## config.mk

```make
export PLATFORM = asap7
export DESIGN_NAME = ram_bank_access_ctrl_flat
export DESIGN_NICKNAME = d
export VERILOG_FILES = /design/src/rtl/ram_bank_access_ctrl_if.sv /design/src/rtl/ram_bank_access_ctrl.sv /design/src/flat_wrapper.sv
export SDC_FILE = /design/constraint.sdc
export NUM_CORES = 1
export LEC_CHECK = 0
export BUFFER_PORTS_ARGS = -buffer_cell BUFx3_ASAP7_75t_R
export CELL_PAD_IN_SITES_DETAIL_PLACEMENT = 0
export CELL_PAD_IN_SITES_GLOBAL_PLACEMENT = 1
export CORE_MARGIN = 1.5
export CORE_UTILIZATION = 47
export CORNER = TC
export CTS_BUF_LIST = BUFx8_ASAP7_75t_R
export DETAILED_ROUTE_END_ITERATION = 16
export PLACE_DENSITY = 0.87
export SLEW_MARGIN = 20
export SYNTH_ARGS = -nofsm -noshare
export SYNTH_HDL_FRONTEND = slang
export SYNTH_SLANG_ARGS = --single-unit
```

## constraint.sdc

```tcl
# times in ps, capacitances in fF
create_clock -name clk -period 570 [get_ports clk]
set_input_delay 85.5 -clock clk [delete_from_list [all_inputs] [get_ports clk]]
set_output_delay 85.5 -clock clk [all_outputs]
set_load 3 [all_outputs]
```

## src/rtl/ram_bank_access_ctrl_if.sv

```systemverilog
// Requester/bank bus of the banked RAM access controller.
// Port A (core), port B (loader/DMA) and the four 8-bit bank RAM lanes.
interface ram_bank_access_ctrl_if #(
    parameter int BYTE_ADDR_W = 18
);
    localparam int WW = BYTE_ADDR_W - 2;

    logic                   a_req;
    logic                   a_we;
    logic [1:0]             a_size;
    logic [BYTE_ADDR_W-1:0] a_addr;
    logic [31:0]            a_wdata;
    logic                   a_gnt;
    logic                   a_ack;
    logic [31:0]            a_rdata;

    logic                   b_req;
    logic                   b_we;
    logic [1:0]             b_size;
    logic [BYTE_ADDR_W-1:0] b_addr;
    logic [31:0]            b_wdata;
    logic                   b_gnt;
    logic                   b_ack;
    logic [31:0]            b_rdata;

    logic [WW-1:0]          ram_addr0;
    logic [WW-1:0]          ram_addr1;
    logic [WW-1:0]          ram_addr2;
    logic [WW-1:0]          ram_addr3;
    logic [7:0]             ram_wdata0;
    logic [7:0]             ram_wdata1;
    logic [7:0]             ram_wdata2;
    logic [7:0]             ram_wdata3;
    logic [3:0]             ram_we;
    logic [7:0]             ram_rdata0;
    logic [7:0]             ram_rdata1;
    logic [7:0]             ram_rdata2;
    logic [7:0]             ram_rdata3;
    logic                   busy;

    modport slave (
        input  a_req, a_we, a_size, a_addr, a_wdata,
        output a_gnt, a_ack, a_rdata,
        input  b_req, b_we, b_size, b_addr, b_wdata,
        output b_gnt, b_ack, b_rdata,
        output ram_addr0, ram_addr1, ram_addr2, ram_addr3,
        output ram_wdata0, ram_wdata1, ram_wdata2, ram_wdata3,
        output ram_we,
        input  ram_rdata0, ram_rdata1, ram_rdata2, ram_rdata3,
        output busy
    );

    modport master (
        output a_req, a_we, a_size, a_addr, a_wdata,
        input  a_gnt, a_ack, a_rdata,
        output b_req, b_we, b_size, b_addr, b_wdata,
        input  b_gnt, b_ack, b_rdata,
        input  ram_addr0, ram_addr1, ram_addr2, ram_addr3,
        input  ram_wdata0, ram_wdata1, ram_wdata2, ram_wdata3,
        input  ram_we,
        output ram_rdata0, ram_rdata1, ram_rdata2, ram_rdata3,
        input  busy
    );
endinterface

```

## src/rtl/ram_bank_access_ctrl.sv

```systemverilog
// Round-robin sharing of a 4x8-bit banked RAM between two requesters, unaligned access support.
// Latency: gnt +1, write ack +2, read ack +2+RD_LATENCY; requests outside IDLE wait (req held).
module ram_bank_access_ctrl #(
    parameter int BYTE_ADDR_W = 18,
    parameter int RD_LATENCY  = 1
) (
    input logic clk,
    input logic rst_n,
    ram_bank_access_ctrl_if.slave bus
);
    localparam int WW = BYTE_ADDR_W - 2;

    typedef enum logic [1:0] {IDLE, ACCESS, WAIT, DONE} state_t;

    state_t        state;
    logic          last_grant;      // 0 = A, 1 = B
    logic          sel;
    logic          lat_we;
    logic [1:0]    lat_off;
    logic [1:0]    cnt;
    logic [WW-1:0] addr_q  [4];
    logic [7:0]    wdata_q [4];
    logic [3:0]    we_q;
    logic          a_gnt_q, b_gnt_q, a_ack_q, b_ack_q;
    logic [31:0]   a_rdata_q, b_rdata_q;

    logic                   pick_b;
    logic                   any_req;
    logic                   s_we;
    logic [1:0]             s_size;
    logic [BYTE_ADDR_W-1:0] s_addr;
    logic [31:0]            s_wdata;
    logic [WW-1:0]          s_word;
    logic [1:0]             s_off;
    logic [2:0]             nbytes;
    logic [1:0]             rel     [4];
    logic [WW-1:0]          n_addr  [4];
    logic [7:0]             n_wdata [4];
    logic [3:0]             n_we;
    logic [7:0]             rd_bank [4];
    logic [31:0]            rd_rot;

    always_comb begin
        pick_b  = bus.b_req && (!bus.a_req || !last_grant);
        any_req = bus.a_req || bus.b_req;
        s_we    = pick_b ? bus.b_we    : bus.a_we;
        s_size  = pick_b ? bus.b_size  : bus.a_size;
        s_addr  = pick_b ? bus.b_addr  : bus.a_addr;
        s_wdata = pick_b ? bus.b_wdata : bus.a_wdata;
        s_word  = s_addr[BYTE_ADDR_W-1:2];
        s_off   = s_addr[1:0];
        case (s_size)
            2'd0:    nbytes = 3'd1;
            2'd1:    nbytes = 3'd2;
            default: nbytes = 3'd4;
        endcase
        n_we = 4'b0000;
        // Bank j holds data byte (j - off) mod 4; banks below off belong to the next word.
        for (int j = 0; j < 4; j++) begin
            rel[j]     = 2'(j) - s_off;
            n_addr[j]  = s_word + WW'(2'(j) < s_off);
            n_wdata[j] = s_wdata[8*rel[j] +: 8];
            n_we[j]    = s_we && ({1'b0, rel[j]} < nbytes);
        end
    end

    assign rd_bank[0] = bus.ram_rdata0;
    assign rd_bank[1] = bus.ram_rdata1;
    assign rd_bank[2] = bus.ram_rdata2;
    assign rd_bank[3] = bus.ram_rdata3;

    always_comb begin
        rd_rot = '0;
        for (int k = 0; k < 4; k++) begin
            rd_rot[8*k +: 8] = rd_bank[lat_off + 2'(k)];
        end
    end

    always_ff @(posedge clk or negedge rst_n) begin
        if (!rst_n) begin
            state      <= IDLE;
            last_grant <= 1'b1;
            sel        <= 1'b0;
            lat_we     <= 1'b0;
            lat_off    <= 2'd0;
            cnt        <= 2'd0;
            for (int j = 0; j < 4; j++) begin
                addr_q[j]  <= '0;
                wdata_q[j] <= '0;
            end
            we_q       <= 4'b0000;
            a_gnt_q    <= 1'b0;
            b_gnt_q    <= 1'b0;
            a_ack_q    <= 1'b0;
            b_ack_q    <= 1'b0;
            a_rdata_q  <= '0;
            b_rdata_q  <= '0;
        end else begin
            a_gnt_q <= 1'b0;
            b_gnt_q <= 1'b0;
            a_ack_q <= 1'b0;
            b_ack_q <= 1'b0;
            case (state)
                IDLE: begin
                    if (any_req) begin
                        sel        <= pick_b;
                        last_grant <= pick_b;
                        lat_we     <= s_we;
                        lat_off    <= s_off;
                        addr_q     <= n_addr;
                        wdata_q    <= n_wdata;
                        we_q       <= n_we;
                        a_gnt_q    <= !pick_b;
                        b_gnt_q    <= pick_b;
                        state      <= ACCESS;
                    end
                end
                ACCESS: begin
                    we_q <= 4'b0000;
                    if (lat_we) begin
                        a_ack_q <= !sel;
                        b_ack_q <= sel;
                        state   <= DONE;
                    end else begin
                        cnt   <= 2'(RD_LATENCY - 1);
                        state <= WAIT;
                    end
                end
                WAIT: begin
                    if (cnt == 2'd0) begin
                        if (sel) b_rdata_q <= rd_rot;
                        else     a_rdata_q <= rd_rot;
                        a_ack_q <= !sel;
                        b_ack_q <= sel;
                        state   <= DONE;
                    end else begin
                        cnt <= cnt - 2'd1;
                    end
                end
                DONE:    state <= IDLE;
                default: state <= IDLE;
            endcase
        end
    end

    assign bus.a_gnt      = a_gnt_q;
    assign bus.b_gnt      = b_gnt_q;
    assign bus.a_ack      = a_ack_q;
    assign bus.b_ack      = b_ack_q;
    assign bus.a_rdata    = a_rdata_q;
    assign bus.b_rdata    = b_rdata_q;
    assign bus.ram_addr0  = addr_q[0];
    assign bus.ram_addr1  = addr_q[1];
    assign bus.ram_addr2  = addr_q[2];
    assign bus.ram_addr3  = addr_q[3];
    assign bus.ram_wdata0 = wdata_q[0];
    assign bus.ram_wdata1 = wdata_q[1];
    assign bus.ram_wdata2 = wdata_q[2];
    assign bus.ram_wdata3 = wdata_q[3];
    assign bus.ram_we     = we_q;
    assign bus.busy       = (state != IDLE);
endmodule

```

## src/flat_wrapper.sv

```systemverilog
// flat-port wrapper written by rule: the top's interface ports become plain ports
module ram_bank_access_ctrl_flat 
#(
    parameter int BYTE_ADDR_W = 18,
    parameter int RD_LATENCY  = 1
)
  (clk, rst_n, bus_a_req, bus_a_we, bus_a_size, bus_a_addr, bus_a_wdata, bus_a_gnt, bus_a_ack, bus_a_rdata, bus_b_req, bus_b_we, bus_b_size, bus_b_addr, bus_b_wdata, bus_b_gnt, bus_b_ack, bus_b_rdata, bus_ram_addr0, bus_ram_addr1, bus_ram_addr2, bus_ram_addr3, bus_ram_wdata0, bus_ram_wdata1, bus_ram_wdata2, bus_ram_wdata3, bus_ram_we, bus_ram_rdata0, bus_ram_rdata1, bus_ram_rdata2, bus_ram_rdata3, bus_busy);
  ram_bank_access_ctrl_if #(.BYTE_ADDR_W(BYTE_ADDR_W)) bus_i ();
  input logic clk;
  input logic rst_n;
  input wire logic [$bits(bus_i.a_req)-1:0] bus_a_req;
  input wire logic [$bits(bus_i.a_we)-1:0] bus_a_we;
  input wire logic [$bits(bus_i.a_size)-1:0] bus_a_size;
  input wire logic [$bits(bus_i.a_addr)-1:0] bus_a_addr;
  input wire logic [$bits(bus_i.a_wdata)-1:0] bus_a_wdata;
  output wire logic [$bits(bus_i.a_gnt)-1:0] bus_a_gnt;
  output wire logic [$bits(bus_i.a_ack)-1:0] bus_a_ack;
  output wire logic [$bits(bus_i.a_rdata)-1:0] bus_a_rdata;
  input wire logic [$bits(bus_i.b_req)-1:0] bus_b_req;
  input wire logic [$bits(bus_i.b_we)-1:0] bus_b_we;
  input wire logic [$bits(bus_i.b_size)-1:0] bus_b_size;
  input wire logic [$bits(bus_i.b_addr)-1:0] bus_b_addr;
  input wire logic [$bits(bus_i.b_wdata)-1:0] bus_b_wdata;
  output wire logic [$bits(bus_i.b_gnt)-1:0] bus_b_gnt;
  output wire logic [$bits(bus_i.b_ack)-1:0] bus_b_ack;
  output wire logic [$bits(bus_i.b_rdata)-1:0] bus_b_rdata;
  output wire logic [$bits(bus_i.ram_addr0)-1:0] bus_ram_addr0;
  output wire logic [$bits(bus_i.ram_addr1)-1:0] bus_ram_addr1;
  output wire logic [$bits(bus_i.ram_addr2)-1:0] bus_ram_addr2;
  output wire logic [$bits(bus_i.ram_addr3)-1:0] bus_ram_addr3;
  output wire logic [$bits(bus_i.ram_wdata0)-1:0] bus_ram_wdata0;
  output wire logic [$bits(bus_i.ram_wdata1)-1:0] bus_ram_wdata1;
  output wire logic [$bits(bus_i.ram_wdata2)-1:0] bus_ram_wdata2;
  output wire logic [$bits(bus_i.ram_wdata3)-1:0] bus_ram_wdata3;
  output wire logic [$bits(bus_i.ram_we)-1:0] bus_ram_we;
  input wire logic [$bits(bus_i.ram_rdata0)-1:0] bus_ram_rdata0;
  input wire logic [$bits(bus_i.ram_rdata1)-1:0] bus_ram_rdata1;
  input wire logic [$bits(bus_i.ram_rdata2)-1:0] bus_ram_rdata2;
  input wire logic [$bits(bus_i.ram_rdata3)-1:0] bus_ram_rdata3;
  output wire logic [$bits(bus_i.busy)-1:0] bus_busy;
  assign bus_i.a_req = bus_a_req;
  assign bus_i.a_we = bus_a_we;
  assign bus_i.a_size = bus_a_size;
  assign bus_i.a_addr = bus_a_addr;
  assign bus_i.a_wdata = bus_a_wdata;
  assign bus_a_gnt = bus_i.a_gnt;
  assign bus_a_ack = bus_i.a_ack;
  assign bus_a_rdata = bus_i.a_rdata;
  assign bus_i.b_req = bus_b_req;
  assign bus_i.b_we = bus_b_we;
  assign bus_i.b_size = bus_b_size;
  assign bus_i.b_addr = bus_b_addr;
  assign bus_i.b_wdata = bus_b_wdata;
  assign bus_b_gnt = bus_i.b_gnt;
  assign bus_b_ack = bus_i.b_ack;
  assign bus_b_rdata = bus_i.b_rdata;
  assign bus_ram_addr0 = bus_i.ram_addr0;
  assign bus_ram_addr1 = bus_i.ram_addr1;
  assign bus_ram_addr2 = bus_i.ram_addr2;
  assign bus_ram_addr3 = bus_i.ram_addr3;
  assign bus_ram_wdata0 = bus_i.ram_wdata0;
  assign bus_ram_wdata1 = bus_i.ram_wdata1;
  assign bus_ram_wdata2 = bus_i.ram_wdata2;
  assign bus_ram_wdata3 = bus_i.ram_wdata3;
  assign bus_ram_we = bus_i.ram_we;
  assign bus_i.ram_rdata0 = bus_ram_rdata0;
  assign bus_i.ram_rdata1 = bus_ram_rdata1;
  assign bus_i.ram_rdata2 = bus_ram_rdata2;
  assign bus_i.ram_rdata3 = bus_ram_rdata3;
  assign bus_busy = bus_i.busy;
  ram_bank_access_ctrl #(.BYTE_ADDR_W(BYTE_ADDR_W), .RD_LATENCY(RD_LATENCY)) u_core (.clk(clk), .rst_n(rst_n), .bus(bus_i));
endmodule
```

Word-level counts from Yosys, hierarchy flattened
Index checks and enable logic that the tools add are counted.
- bits in registers: 177
- input bits: 142
- logic and storage cells: 119
- $add $sub $neg: 11
- magnitude comparators: 11
- equal/unequal tests: 8
- shifts and indexed selects: 4
- multiplexer cells: 36
- bitwise gates (word level): 5
- reduce and logical (&&, ||, !) cells: 23
- operator list (operator ; count):
    $shiftx A32 B6 Y8 ; 4
    $bmux W8 S2 ; 4
    $mux W8 ; 8
    $add A16 B1 Y16 ; 3
    $mux W32 ; 1
    $mux W18 ; 1
    $ge A3 B3 Y1 const B ; 4
    $lt A2 B3 Y1 ; 4
    $not A2 Y3 ; 4
    $mux W1 ; 10
    $mux W2 ; 5
    $reduce_and A3 Y1 ; 3
    $pmux W2 S4 ; 1
    $pmux W4 S2 ; 1
    $logic_not A2 Y1 ; 3
    $pmux W3 S2 ; 1
    $reduce_and A2 Y1 ; 3
    $reduce_bool A2 Y1 ; 3
    $logic_and A1 B1 Y1 ; 5
    $add A2 B2 Y2 const B ; 2
    $eq A2 B1 Y1 const B ; 2
    $eq A2 B2 Y1 const B ; 2
    $logic_not A1 Y1 ; 4
    $lt A1 B2 Y1 const A ; 2
    12 further kinds ; 18

Logic depth before layout (Yosys ltp)
Gate-level depths: netlist of the first run.
- depth after elaboration: 10
- mapped depth: 9

Least setup slack after synthesis of the first run
Ideal clock, no wire load.
- kind: input-to-reg
- start: input bus_b_addr[0]
- end: register u_core.wdata_q (netlist bit u_core.bus.ram_wdata0[7])
- library setup time: 19.1 ps
- arrival time: 298.3 ps
- required time: 550.9 ps
- path slack: 252.7 ps
- stages: 8
- buffers on the path: 3
- path through: BUFx3 -> OA211x2 -> AO21x1 -> BUFx6f -> XNOR2x2 -> BUFx3 -> AND2x2 -> OA31x2
- word-level cells in the longest chain between the ends: 3
- RTL lines (element ; line ; RTL):
    start, declared ; flat_wrapper.sv:22 ; input wire logic [$bits(bus_i.b_addr)-1:0] bus_b_addr;
    $mux W18 ; ram_bank_access_ctrl.sv:48 ; s_addr = pick_b ? bus.b_addr : bus.a_addr;
    $sub A1 B2 Y2 ; ram_bank_access_ctrl.sv:60 ; rel[j] = 2'(j) - s_off;
    $shiftx A32 B6 Y8 ; ram_bank_access_ctrl.sv:62 ; n_wdata[j] = s_wdata[8*rel[j] +: 8];
    end signal, assigned ; ram_bank_access_ctrl.sv:111 ; wdata_q <= n_wdata;
    end, declared ; ram_bank_access_ctrl.sv:22 ; logic [7:0] wdata_q [4];
Every way passes these cells.
A chain may end at the register's enable or synchronous reset.

Worst setup path after layout of the first run
- start: register u_core.last_grant
- end: register u_core.wdata_q (netlist bit u_core.bus.ram_wdata1[6])
- word-level cells in the longest chain between the ends: 6
- elaborated cells on any way between the ends: 7
- RTL lines (element ; line ; RTL):
    start, declared ; ram_bank_access_ctrl.sv:16 ; logic last_grant;
    start signal, assigned ; ram_bank_access_ctrl.sv:107 ; last_grant <= pick_b;
    $logic_not A1 Y1 (*) ; ram_bank_access_ctrl.sv:44 ; pick_b = bus.b_req && (!bus.a_req || !last_grant);
    $logic_or A1 B1 Y1 (*) ; ram_bank_access_ctrl.sv:44 ;
    $logic_and A1 B1 Y1 (*) ; ram_bank_access_ctrl.sv:44 ;
    $mux W18 ; ram_bank_access_ctrl.sv:48 ;
    $sub A1 B2 Y2 ; ram_bank_access_ctrl.sv:60 ;
    $shiftx A32 B6 Y8 (*) ; ram_bank_access_ctrl.sv:62 ;
Every way passes the cells marked *; elsewhere a longest branch is shown, timed or not.

==> impl_metrics.json, run 1 <==
{
  "synth_area_leaders": "DFFASRHQNx1 (38%), AO21x1 (8.5%), OA211x2 (6.7%)",
  "postCtsSetupRepairBufs": 0,
  "dieWidth_um": 22.3,
  "reg2reg_from": "u_core.last_grant$_DFFE_PN1P_",
  "fin_area_um2": 213,
  "cp-start-kind": "register",
  "hold_viol": 0,
  "die_y_um": 22.3,
  "tns_ps": 0,
  "worstSetupPathDepth": 8,
  "cts_resized": 0,
  "synth_warnings": 1,
  "drtIter0Drc": 445,
  "path_cells": "BUFx3, INVx2, AO21x2, BUFx3, OA211x2, OR3x1, OA211x2, AOI21x1",
  "vias_per_cell": 7.11,
  "crit_type": "register to register",
  "rsz0062_at_grt": "false",
  "synth_cell_types": 37,
  "drtAntennaViolNets": 0,
  "ys_ff_latch": 177,
  "hold_buffers": 0,
  "critPathRequiredTime_ps": 616,
  "setup_violations": 0,
  "cp_top_family": "compound AO/OA/AOI/OAI gates",
  "finClkSkew_ps": 4.87,
  "place_area_um2": 207,
  "via_count": 14000,
  "areaGrowthSynthToFinish_pct": 21.9,
  "maxSlewHeadroom_pct": 37.6,
  "endpoint_kind": "register",
  "clk_latency_ps": 67,
  "grt-ovfl-total": 0,
  "synthFlopType": "DFFASRHQNx1",
  "grt_max_degree": 81,
  "num_rows": 71,
  "setup.worst_path.start": "u_core.last_grant$_DFFE_PN1P_",
  "start_util_pct": 47.3,
  "post_drt_wl_per_cell_um": 2.39,
  "cts_htree_levels": 4,
  "reg2reg_depth": 8,
  "rr_endpoint": "u_core.bus.ram_wdata1[6]$_DFFE_PN0P_",
  "netlist_area_um2": 175,
  "cts_buffers": 17,
  "port-buffer-count": 310,
  "grt_use_total_pct": 11.2,
  "drv_slew": 0,
  "tightest_slew_ps": 200,
  "drive_gt1_share_pct": 36.9,
  "worstHoldPathType": "input pin to async pin",
  "fin_nets": 1949,
  "whs_ps": 17.4,
  "p_per_area_mw_per_mm2": 11700,
  "critPathMaxFanout": 51,
  "crit_slowest_cell": "BUFx3",
  "drtPass1Iterations": 4,
  "core_um2": 370,
  "fmax_mhz": 2300,
  "gp_congestion": 0.579,
  "cp.buffers_inverters": 3,
  "syn_area_per_cell_um2": 0.126,
  "grt_pass1_vias": 12300,
  "yosysTopAreaCell": "DFFASRHQNx1",
  "num_antenna_cells": 0,
  "grt_pass1_wl_mm": 7.06,
  "clk_pin_slew_ps": 21,
  "dp_hpwl_mm": 3.61,
  "synth_most_common_cell": "INVx1",
  "p_leak_uw": 0.152,
  "drc": 0,
  "maxCapViolCount": 0,
  "synth-seq-area-share_pct": 38.4,
  "cts-root-buf": "BUFx8",
  "io_pins": 311,
  "synth_cells": 1387,
  "cts.path.max_buffers": 2,
  "finalCritPeriodShare_pct": 76.2,
  "synth.top_cell.area_share_pct": 38.4,
  "ir_drop_v": 0.00342,
  "status": "completed",
  "cts_tree": "built",
  "reg2reg_slack_ps": 136,
  "wirelength_mm": 4.68,
  "numClockSinks": 177,
  "min_period_ps": 434,
  "final_util_pct": 57.7,
  "cpPeakStageDelay_ps": 70,
  "synth_common_cells": "INVx1 (234), DFFASRHQNx1 (177), AO21x1 (169)",
  "synthArstFlopShare_pct": 100,
  "die_area_um2": 497,
  "crit_arrival_ps": 480
}
## per-stage QoR
stage	setup slack [ps]	std cells	total power, uW
after floorplan	253	1563	1830
after global placement	125	1929	2220
after detailed placement	122	1929	2240
after CTS	150	1961	2500
after global routing	130	1962	2590
final	136	1962	2490
## power by group
part	internal [uW]	total [uW]	switching [uW]
Sequential	629	723	93.6
Combinational	692	1490	802
Clock	117	271	154
## layout by cell type, fill, tap and decap left out, drive strengths merged
cell / Yosys / final
BUF: 106 / 348
INV: 237 / 248
AO21: 179 / 179
DFFASRHQN: 177 / 177
TIEHI: 1 / 177
NAND2: 101 / 101
OA211: 100 / 100
OR3: 93 / 93
AND2: 89 / 89
NOR2: 72 / 72
OA21: 41 / 41
AND4: 32 / 32
AOI21: 27 / 27
AND3: 27 / 27
XOR2: 24 / 24
OA31: 16 / 16
OAI21: 14 / 14
OR2: 12 / 12
NAND3: 9 / 9
AO31: 8 / 8
AND5: 7 / 7
XNOR2: 5 / 5
OAI22: 5 / 5
CKINVDC: 0 / 4
AOI211: 3 / 3
AOI221: 1 / 1
OA221: 1 / 1
## registers in the layout, summed over array words and instances (netlist names), 16 cells and up
register / flops
u_core.bus.a_rdata: 32
u_core.bus.b_rdata: 32
u_core.bus.ram_addr0: 16
u_core.bus.ram_addr1: 16
u_core.bus.ram_addr2: 16
u_core.bus.ram_addr3: 16
## worst max-delay path by stage
stage	endpoint
floorplan	u_core.bus.ram_wdata0[7]$_DFFE_PN0P_
global placement	u_core.bus.ram_wdata3[6]$_DFFE_PN0P_
detailed placement	u_core.bus.ram_wdata3[4]$_DFFE_PN0P_
CTS	u_core.bus.ram_wdata1[5]$_DFFE_PN0P_
global route	u_core.bus.ram_wdata1[6]$_DFFE_PN0P_
finish	u_core.bus.ram_wdata1[6]$_DFFE_PN0P_
## layout make-up
type / count / area, um^2
tap: 142 / 4.14
tie: 177 / 7.74
sequential: 177 / 67.1
fill: 2099 / 156
inverter: 237 / 10.4
clock inverter: 15 / 2.35
multi-input combinational: 866 / 88.8
timing repair buffer: 331 / 29.7
clock buffer: 17 / 2.97
## cells by family after synthesis
kind of cell | count (synthesis) | synth area share, %
simple gates | 442 | 23.2
compound gates | 395 | 24.9
buf+inv | 343 | 10.8
flops | 177 | 38.4
xor+xnor | 29 | 2.73
other cells | 1 | 0.0250
## per-layer routing
layer  wire length, um  vias to the layer above  GRT usage (%)
M1                   -                     5225              -
M2                1730                     7547           26.4
M3                2180                     1023           21.0
M4                 632                      156           4.77
M5                 135                        0           2.79
M6                   0                        0              0
M7                   0                        -              0
No activity file was read; power rests on OpenSTA's default activity.
==> inputs of run 2 (changes only) <==
--- a/config.mk
+++ b/config.mk
@@ -9,11 +9,11 @@
 export CELL_PAD_IN_SITES_DETAIL_PLACEMENT = 0
 export CELL_PAD_IN_SITES_GLOBAL_PLACEMENT = 1
 export CORE_MARGIN = 1.5
-export CORE_UTILIZATION = 47
+export CORE_UTILIZATION = 40
 export CORNER = TC
 export CTS_BUF_LIST = BUFx8_ASAP7_75t_R
 export DETAILED_ROUTE_END_ITERATION = 16
-export PLACE_DENSITY = 0.87
+export PLACE_DENSITY = 0.79
 export SLEW_MARGIN = 20
 export SYNTH_ARGS = -nofsm -noshare
 export SYNTH_HDL_FRONTEND = slang
==> constraint.sdc (replaced) <==
# times in ps, capacitances in fF
create_clock -name clk -period 350 [get_ports clk]
set_input_delay 52.5 -clock clk [delete_from_list [all_inputs] [get_ports clk]]
set_output_delay 52.5 -clock clk [all_outputs]
set_load 3 [all_outputs]
==> run 2 against run 1 <==
Net effect: first-iteration DRC count is 7.0% lower; worst hold slack worse by 4.0 ps; utilization is 8.0 points lower; worst setup slack worse by 130 ps; register-to-register slack worse by 130 ps; sequential power is 62% higher; power is 65% higher; sequential cell count stayed put; cell area is 1.3% higher; via count is 2.4% higher; combinational power is 66% higher.
==> impl_metrics.json, run 2 (synthesis results as in run 1) <==
{
  "status": "completed",
  "clk_latency_ps": 70,
  "p_comb_share_pct": 60.4,
  "cts.path.max_buffers": 2,
  "hold_viol": 0,
  "drc": 0,
  "crit_arrival_ps": 404,
  "num_antenna_cells": 0,
  "fmax_mhz": 2940,
  "critPathRequiredTime_ps": 413,
  "grt_pass1_wl_mm": 7.19,
  "dp_hpwl_mm": 3.80,
  "drtIter0Drc": 414,
  "p_sw_uw": 1710,
  "areaGrowthSynthToFinish_pct": 23.5,
  "num_rows": 77,
  "cp-start-kind": "register",
  "grt-ovfl-total": 0,
  "grt_max_degree": 65,
  "n_fill_cell": 2331,
  "finClkSkew_ps": 6.20,
  "wirelength_mm": 4.85,
  "maxCapViolCount": 0,
  "final_common_cell": "BUFx3",
  "drtAntennaViolNets": 0,
  "setup_violations": 0,
  "wl_m2_mm": 1.87,
  "pwr-share-seq_pct": 28.7,
  "drive_gt1_share_pct": 37.9,
  "cts_buffers": 17,
  "endpoint_kind": "register",
  "whs_ps": 13.5,
  "gp_congestion": 0.574,
  "post_drt_wl_per_cell_um": 2.42,
  "worstHoldPathType": "input pin to async pin",
  "start_util_pct": 40.3,
  "port-buffer-count": 310,
  "finalCritPeriodShare_pct": 97.2,
  "tns_ps": 0,
  "cpMostUsedCell": "AO21x2",
  "critPathMaxFanout": 26,
  "numClockSinks": 177,
  "die_area_um2": 572,
  "via_count": 14300,
  "p_per_area_mw_per_mm2": 19000,
  "crit_slowest_cell": "DFFASRHQNx1",
  "core_um2": 434,
  "cts_htree_levels": 4,
  "final_cell_mix": "BUFx3 (336), INVx1 (234), DFFASRHQNx1 (177), TIEHIx1 (177), AO21x1 (168)",
  "m4_length_um": 631,
  "grt_use_total_pct": 10.1,
  "clockPowerShare_pct": 10.9,
  "path_cells": "INVx2, AO21x2, BUFx6f, AO21x2, BUFx3, AND4x1, NAND2x1, OA211x2",
  "postCtsSetupRepairBufs": 0,
  "fin_nets": 1977,
  "drv_slew": 0,
  "cts-root-buf": "BUFx8",
  "vias_per_cell": 7.14,
  "cpPeakStageDelay_ps": 66,
  "die_y_um": 23.9,
  "grt_pass1_vias": 12500,
  "maxSlewHeadroom_pct": 44.4,
  "switching_share_pct": 41.8,
  "drtPass1Iterations": 4,
  "clk_pin_slew_ps": 21,
  "ir_drop_v": 0.00625,
  "io_pins": 311,
  "p_leak_uw": 0.156,
  "wl_m3_mm": 2.21,
  "min_period_ps": 340,
  "dieWidth_um": 23.9,
  "tightest_slew_ps": 178,
  "p_int_uw": 2390,
  "cts_tree": "built",
  "rsz0062_at_grt": "false",
  "crit_type": "register to register"
}
[run 2: cell count changes in the layout (fill, tap and decap cells not counted)]
cell          delta
BUFx10           +2
BUFx2            +3
BUFx24           -1
BUFx3           +13
BUFx6f          +11
BUFx8            +2
CKINVDCx6p67     -2
CKINVDCx8        -1
INVx1            -1
INVx2            +1
INVx3            +1
INVx4            -3
INVx5            +3
[run 2: layer usage]
layer,up-vias,share of wire [%],global-route usage [%]
M7,-,0,0
M6,0,0,0
M5,0,3.1,2.39
M4,169,13,4.96
M3,959,45,18.9
M2,7878,38,23.8
M1,5280,-,-
[run 2: worst paths after layout]
| path | slack [ps] | endpoint | depth (start not counted) | from |
|---|---|---|---|---|
| setup / recovery | 10 | u_core.bus.ram_addr2[14]$_DFFE_PN0P_ | 8 | u_core.last_grant$_DFFE_PN1P_ |
| min in group clk | 33 | u_core.bus.ram_we[0]$_DFFE_PN0P_ | 5 | bus_b_addr[1] |
| hold reg to reg | 56 | u_core.bus.ram_addr1[3]$_DFFE_PN0P_ | 1 | u_core.bus.ram_addr1[3]$_DFFE_PN0P_ |
| setup reg to reg | 10 | u_core.bus.ram_addr2[14]$_DFFE_PN0P_ | 8 | u_core.last_grant$_DFFE_PN1P_ |
| hold / removal | 13 | u_core.bus.ram_addr0[0]$_DFFE_PN0P_ | 3 | rst_n |
| max in group asynchronous | 236 | u_core.bus.ram_addr3[12]$_DFFE_PN0P_ | 4 | rst_n |
[run 2: critical path, delay by kind of cell, from the launching register on]
kind	cells	cell delay [ps]
AO/OA/AOI/OAI	3	122
buffers and inverters	3	81
flip-flops	1	66
AND/OR/NAND/NOR	2	54
[run 2: repair_timing]
action                    CTS  global route
hold endpoints to repair   18             0
resized for setup           0             0
hold buffers                3             0
[run 2: final cells by class]
class | count | area [um^2] | share of cell area [%]
inverters | 237 | 10.4 | 4.82
tie cells | 177 | 7.74 | 3.58
clock buffers | 19 | 3.32 | 1.54
repair buffers | 359 | 32.6 | 15.1
flip-flops and latches | 177 | 67.1 | 31.1
multi-input cells | 866 | 88.8 | 41.1
clock inverters | 13 | 1.46 | 0.675
well taps | 154 | 4.49 | 2.08
[run 2: power by group through the flow]
stage	clock [uW]	sequential, uW	combinational (uW)
after detailed placement	0	1190	2490
after floorplan	0	1160	1820
after CTS	455	1180	2500
after global routing	474	1190	2600
after global placement	0	1190	2480
final	448	1170	2480
[run 2: metrics by stage]
step                      area (um^2)  instances  setup WS [ps]  power [uW]  util, %
after detailed placement          211       1967           21.7        3690     48.6
after CTS                         216       2002           17.9        4130     49.7
final                             216       2002           9.69        4100     49.7
after floorplan                   183       1563           42.5        2980        -
after global routing              216       2002           5.49        4260     49.7
after global placement            211       1967           22.1        3670     48.6
==> inputs of run 3 (changes only) <==
--- a/config.mk
+++ b/config.mk
@@ -8,7 +8,6 @@
 export BUFFER_PORTS_ARGS = -buffer_cell BUFx3_ASAP7_75t_R
 export CELL_PAD_IN_SITES_DETAIL_PLACEMENT = 0
 export CELL_PAD_IN_SITES_GLOBAL_PLACEMENT = 1
-export CORE_MARGIN = 1.5
 export CORE_UTILIZATION = 40
 export CORNER = TC
 export CTS_BUF_LIST = BUFx8_ASAP7_75t_R
==> constraint.sdc (replaced) <==
# times in ps, capacitances in fF
create_clock -name clk -period 350 [get_ports clk]
set_input_delay 70 -clock clk [delete_from_list [all_inputs] [get_ports clk]]
set_output_delay 70 -clock clk [all_outputs]
set_load 3 [all_outputs]
==> run 3 against run 2 <==
Net effect: routed wire length decreased by 3.8%; die area decreased by 8.2%; sequential power about the same; largest power group unchanged; cell area increased by 0.46%; sequential share of layout area decreased by 0.14 points; register-to-register slack improved by 3 ps; cell count increased by 0.25%; via count decreased by 0.77%; critical path depth decreased by 1.
==> impl_metrics.json, run 3 (synthesis results as in run 1) <==
{
  "status": "completed",
  "cts_resized": 0,
  "rsz0062_at_grt": "false",
  "hold_buffers": 0,
  "path_cells": "BUFx3, OA211x2, AO21x1, BUFx6f, AND5x1, AO21x1, AO31x2",
  "final_util_pct": 50.1,
  "core_um2": 433,
  "rr_endpoint": "u_core.bus.ram_addr2[15]$_DFFE_PN0P_",
  "crit_slowest_cell": "DFFASRHQNx1",
  "grt_max_degree": 82,
  "reg2reg_depth": 7,
  "min_period_ps": 338,
  "final_cell_mix": "BUFx3 (345), INVx1 (235), DFFASRHQNx1 (177), TIEHIx1 (177), AO21x1 (168)",
  "finalCritPeriodShare_pct": 96.5,
  "drc": 0,
  "grt_pass1_wl_mm": 7.12,
  "crit_type": "register to register",
  "tns_ps": 0,
  "reg2reg_from": "u_core.last_grant$_DFFE_PN1P_",
  "post_drt_wl_per_cell_um": 2.33,
  "drive_gt1_share_pct": 38.0,
  "maxSlewHeadroom_pct": 38.9,
  "io_pins": 311,
  "drtPass1Iterations": 4,
  "drtAntennaViolNets": 0,
  "cpPeakStageDelay_ps": 66,
  "port-buffer-count": 310,
  "grt_use_total_pct": 10.7,
  "p_leak_uw": 0.158,
  "p_per_area_mw_per_mm2": 18800,
  "dp_hpwl_mm": 3.66,
  "die_y_um": 22.9,
  "fin_nets": 1985,
  "crit_arrival_ps": 385,
  "critPathMaxFanout": 25,
  "num_rows": 77,
  "wirelength_mm": 4.67,
  "numClockSinks": 177,
  "instances_no_fill": 2007,
  "finClkSkew_ps": 5.66,
  "start_util_pct": 40.4,
  "worstHoldPathType": "input pin to async pin",
  "drv_slew": 0,
  "clk_latency_ps": 67,
  "clk_pin_slew_ps": 20,
  "dp.cells": 1978,
  "dieWidth_um": 22.9,
  "cts_buffers": 17,
  "hold_viol": 0,
  "cts-root-buf": "BUFx8",
  "grt-ovfl-total": 0,
  "cp-start-kind": "register",
  "tightest_slew_ps": 196,
  "postCtsSetupRepairBufs": 0,
  "critPathRequiredTime_ps": 398,
  "drtIter0Drc": 408,
  "die_area_um2": 525,
  "setup_violations": 0,
  "maxCapViolCount": 0,
  "cts.path.max_buffers": 2,
  "ir_drop_v": 0.00615,
  "vias_per_cell": 7.06,
  "areaGrowthSynthToFinish_pct": 24.0,
  "cts_tree": "built",
  "num_antenna_cells": 0,
  "gp_congestion": 0.567,
  "n_fill_cell": 2424,
  "reg2reg_slack_ps": 12,
  "whs_ps": 5.30,
  "grt_pass1_vias": 12700,
  "via_count": 14200,
  "fmax_mhz": 2960,
  "endpoint_kind": "register",
  "final_common_cell": "BUFx3",
  "cpMostUsedCell": "AO21x1",
  "cts_htree_levels": 4
}
-- run 3: final cells by class --
class | count | area [um^2] | share of cell area (%)
clock inverter | 8 | 0.889 | 0.410
clock buffer | 21 | 3.67 | 1.69
inverter | 237 | 10.4 | 4.80
tap | 154 | 4.49 | 2.07
tie | 177 | 7.74 | 3.57
sequential | 177 | 67.1 | 30.9
timing repair buffer | 367 | 33.8 | 15.6
multi-input combinational | 866 | 88.8 | 40.9
-- run 3: critical path, delay by kind of cell, from the launching register on --
kind            cells  cell delay [ps]
compound gates      4              116
buf+inv             2               73
flops               1               66
simple gates        1               53
-- run 3: power breakdown --
part           switching, uW  total (uW)  leakage [uW]  internal [uW]
Clock                    218         432       0.00580            213
Combinational           1310        2480         0.121           1170
Sequential               147        1170        0.0310           1030
-- run 3: metrics by stage --
stage	power [uW]	instance area [um^2]	worst slack, ps
global placement	3670	212	9.73
finish	4090	217	12.3
floorplan	2980	183	42.5
CTS	4120	217	18.6
global route	4250	217	7.91
detailed placement	3690	212	8.62
-- run 3: how the worst max path moves through the flow --
stage | from | end | slack (ps) | cells past startpoint
after floorplan | u_core.last_grant$_DFFE_PN1P_ | u_core.bus.ram_addr2[15]$_DFFE_PN0P_ | 42 | 8
after global placement | bus_b_req | u_core.bus.ram_wdata1[4]$_DFFE_PN0P_ | 10 | 8
after detailed placement | bus_b_req | u_core.bus.ram_wdata3[6]$_DFFE_PN0P_ | 9 | 8
after CTS | u_core.last_grant$_DFFE_PN1P_ | u_core.bus.ram_addr0[14]$_DFFE_PN0P_ | 19 | 7
after global routing | u_core.last_grant$_DFFE_PN1P_ | u_core.bus.ram_wdata0[3]$_DFFE_PN0P_ | 8 | 8
final | u_core.last_grant$_DFFE_PN1P_ | u_core.bus.ram_addr2[15]$_DFFE_PN0P_ | 12 | 7
-- run 3: layer usage --
metal  global-route usage [%]  vias up  wire [um]
M1                          -     5292          -
M2                       25.0     7763       1810
M3                       20.7      948       2190
M4                       4.02      171        528
M5                       2.87        2        142
M6                          0        0          0
M7                          0        -          0
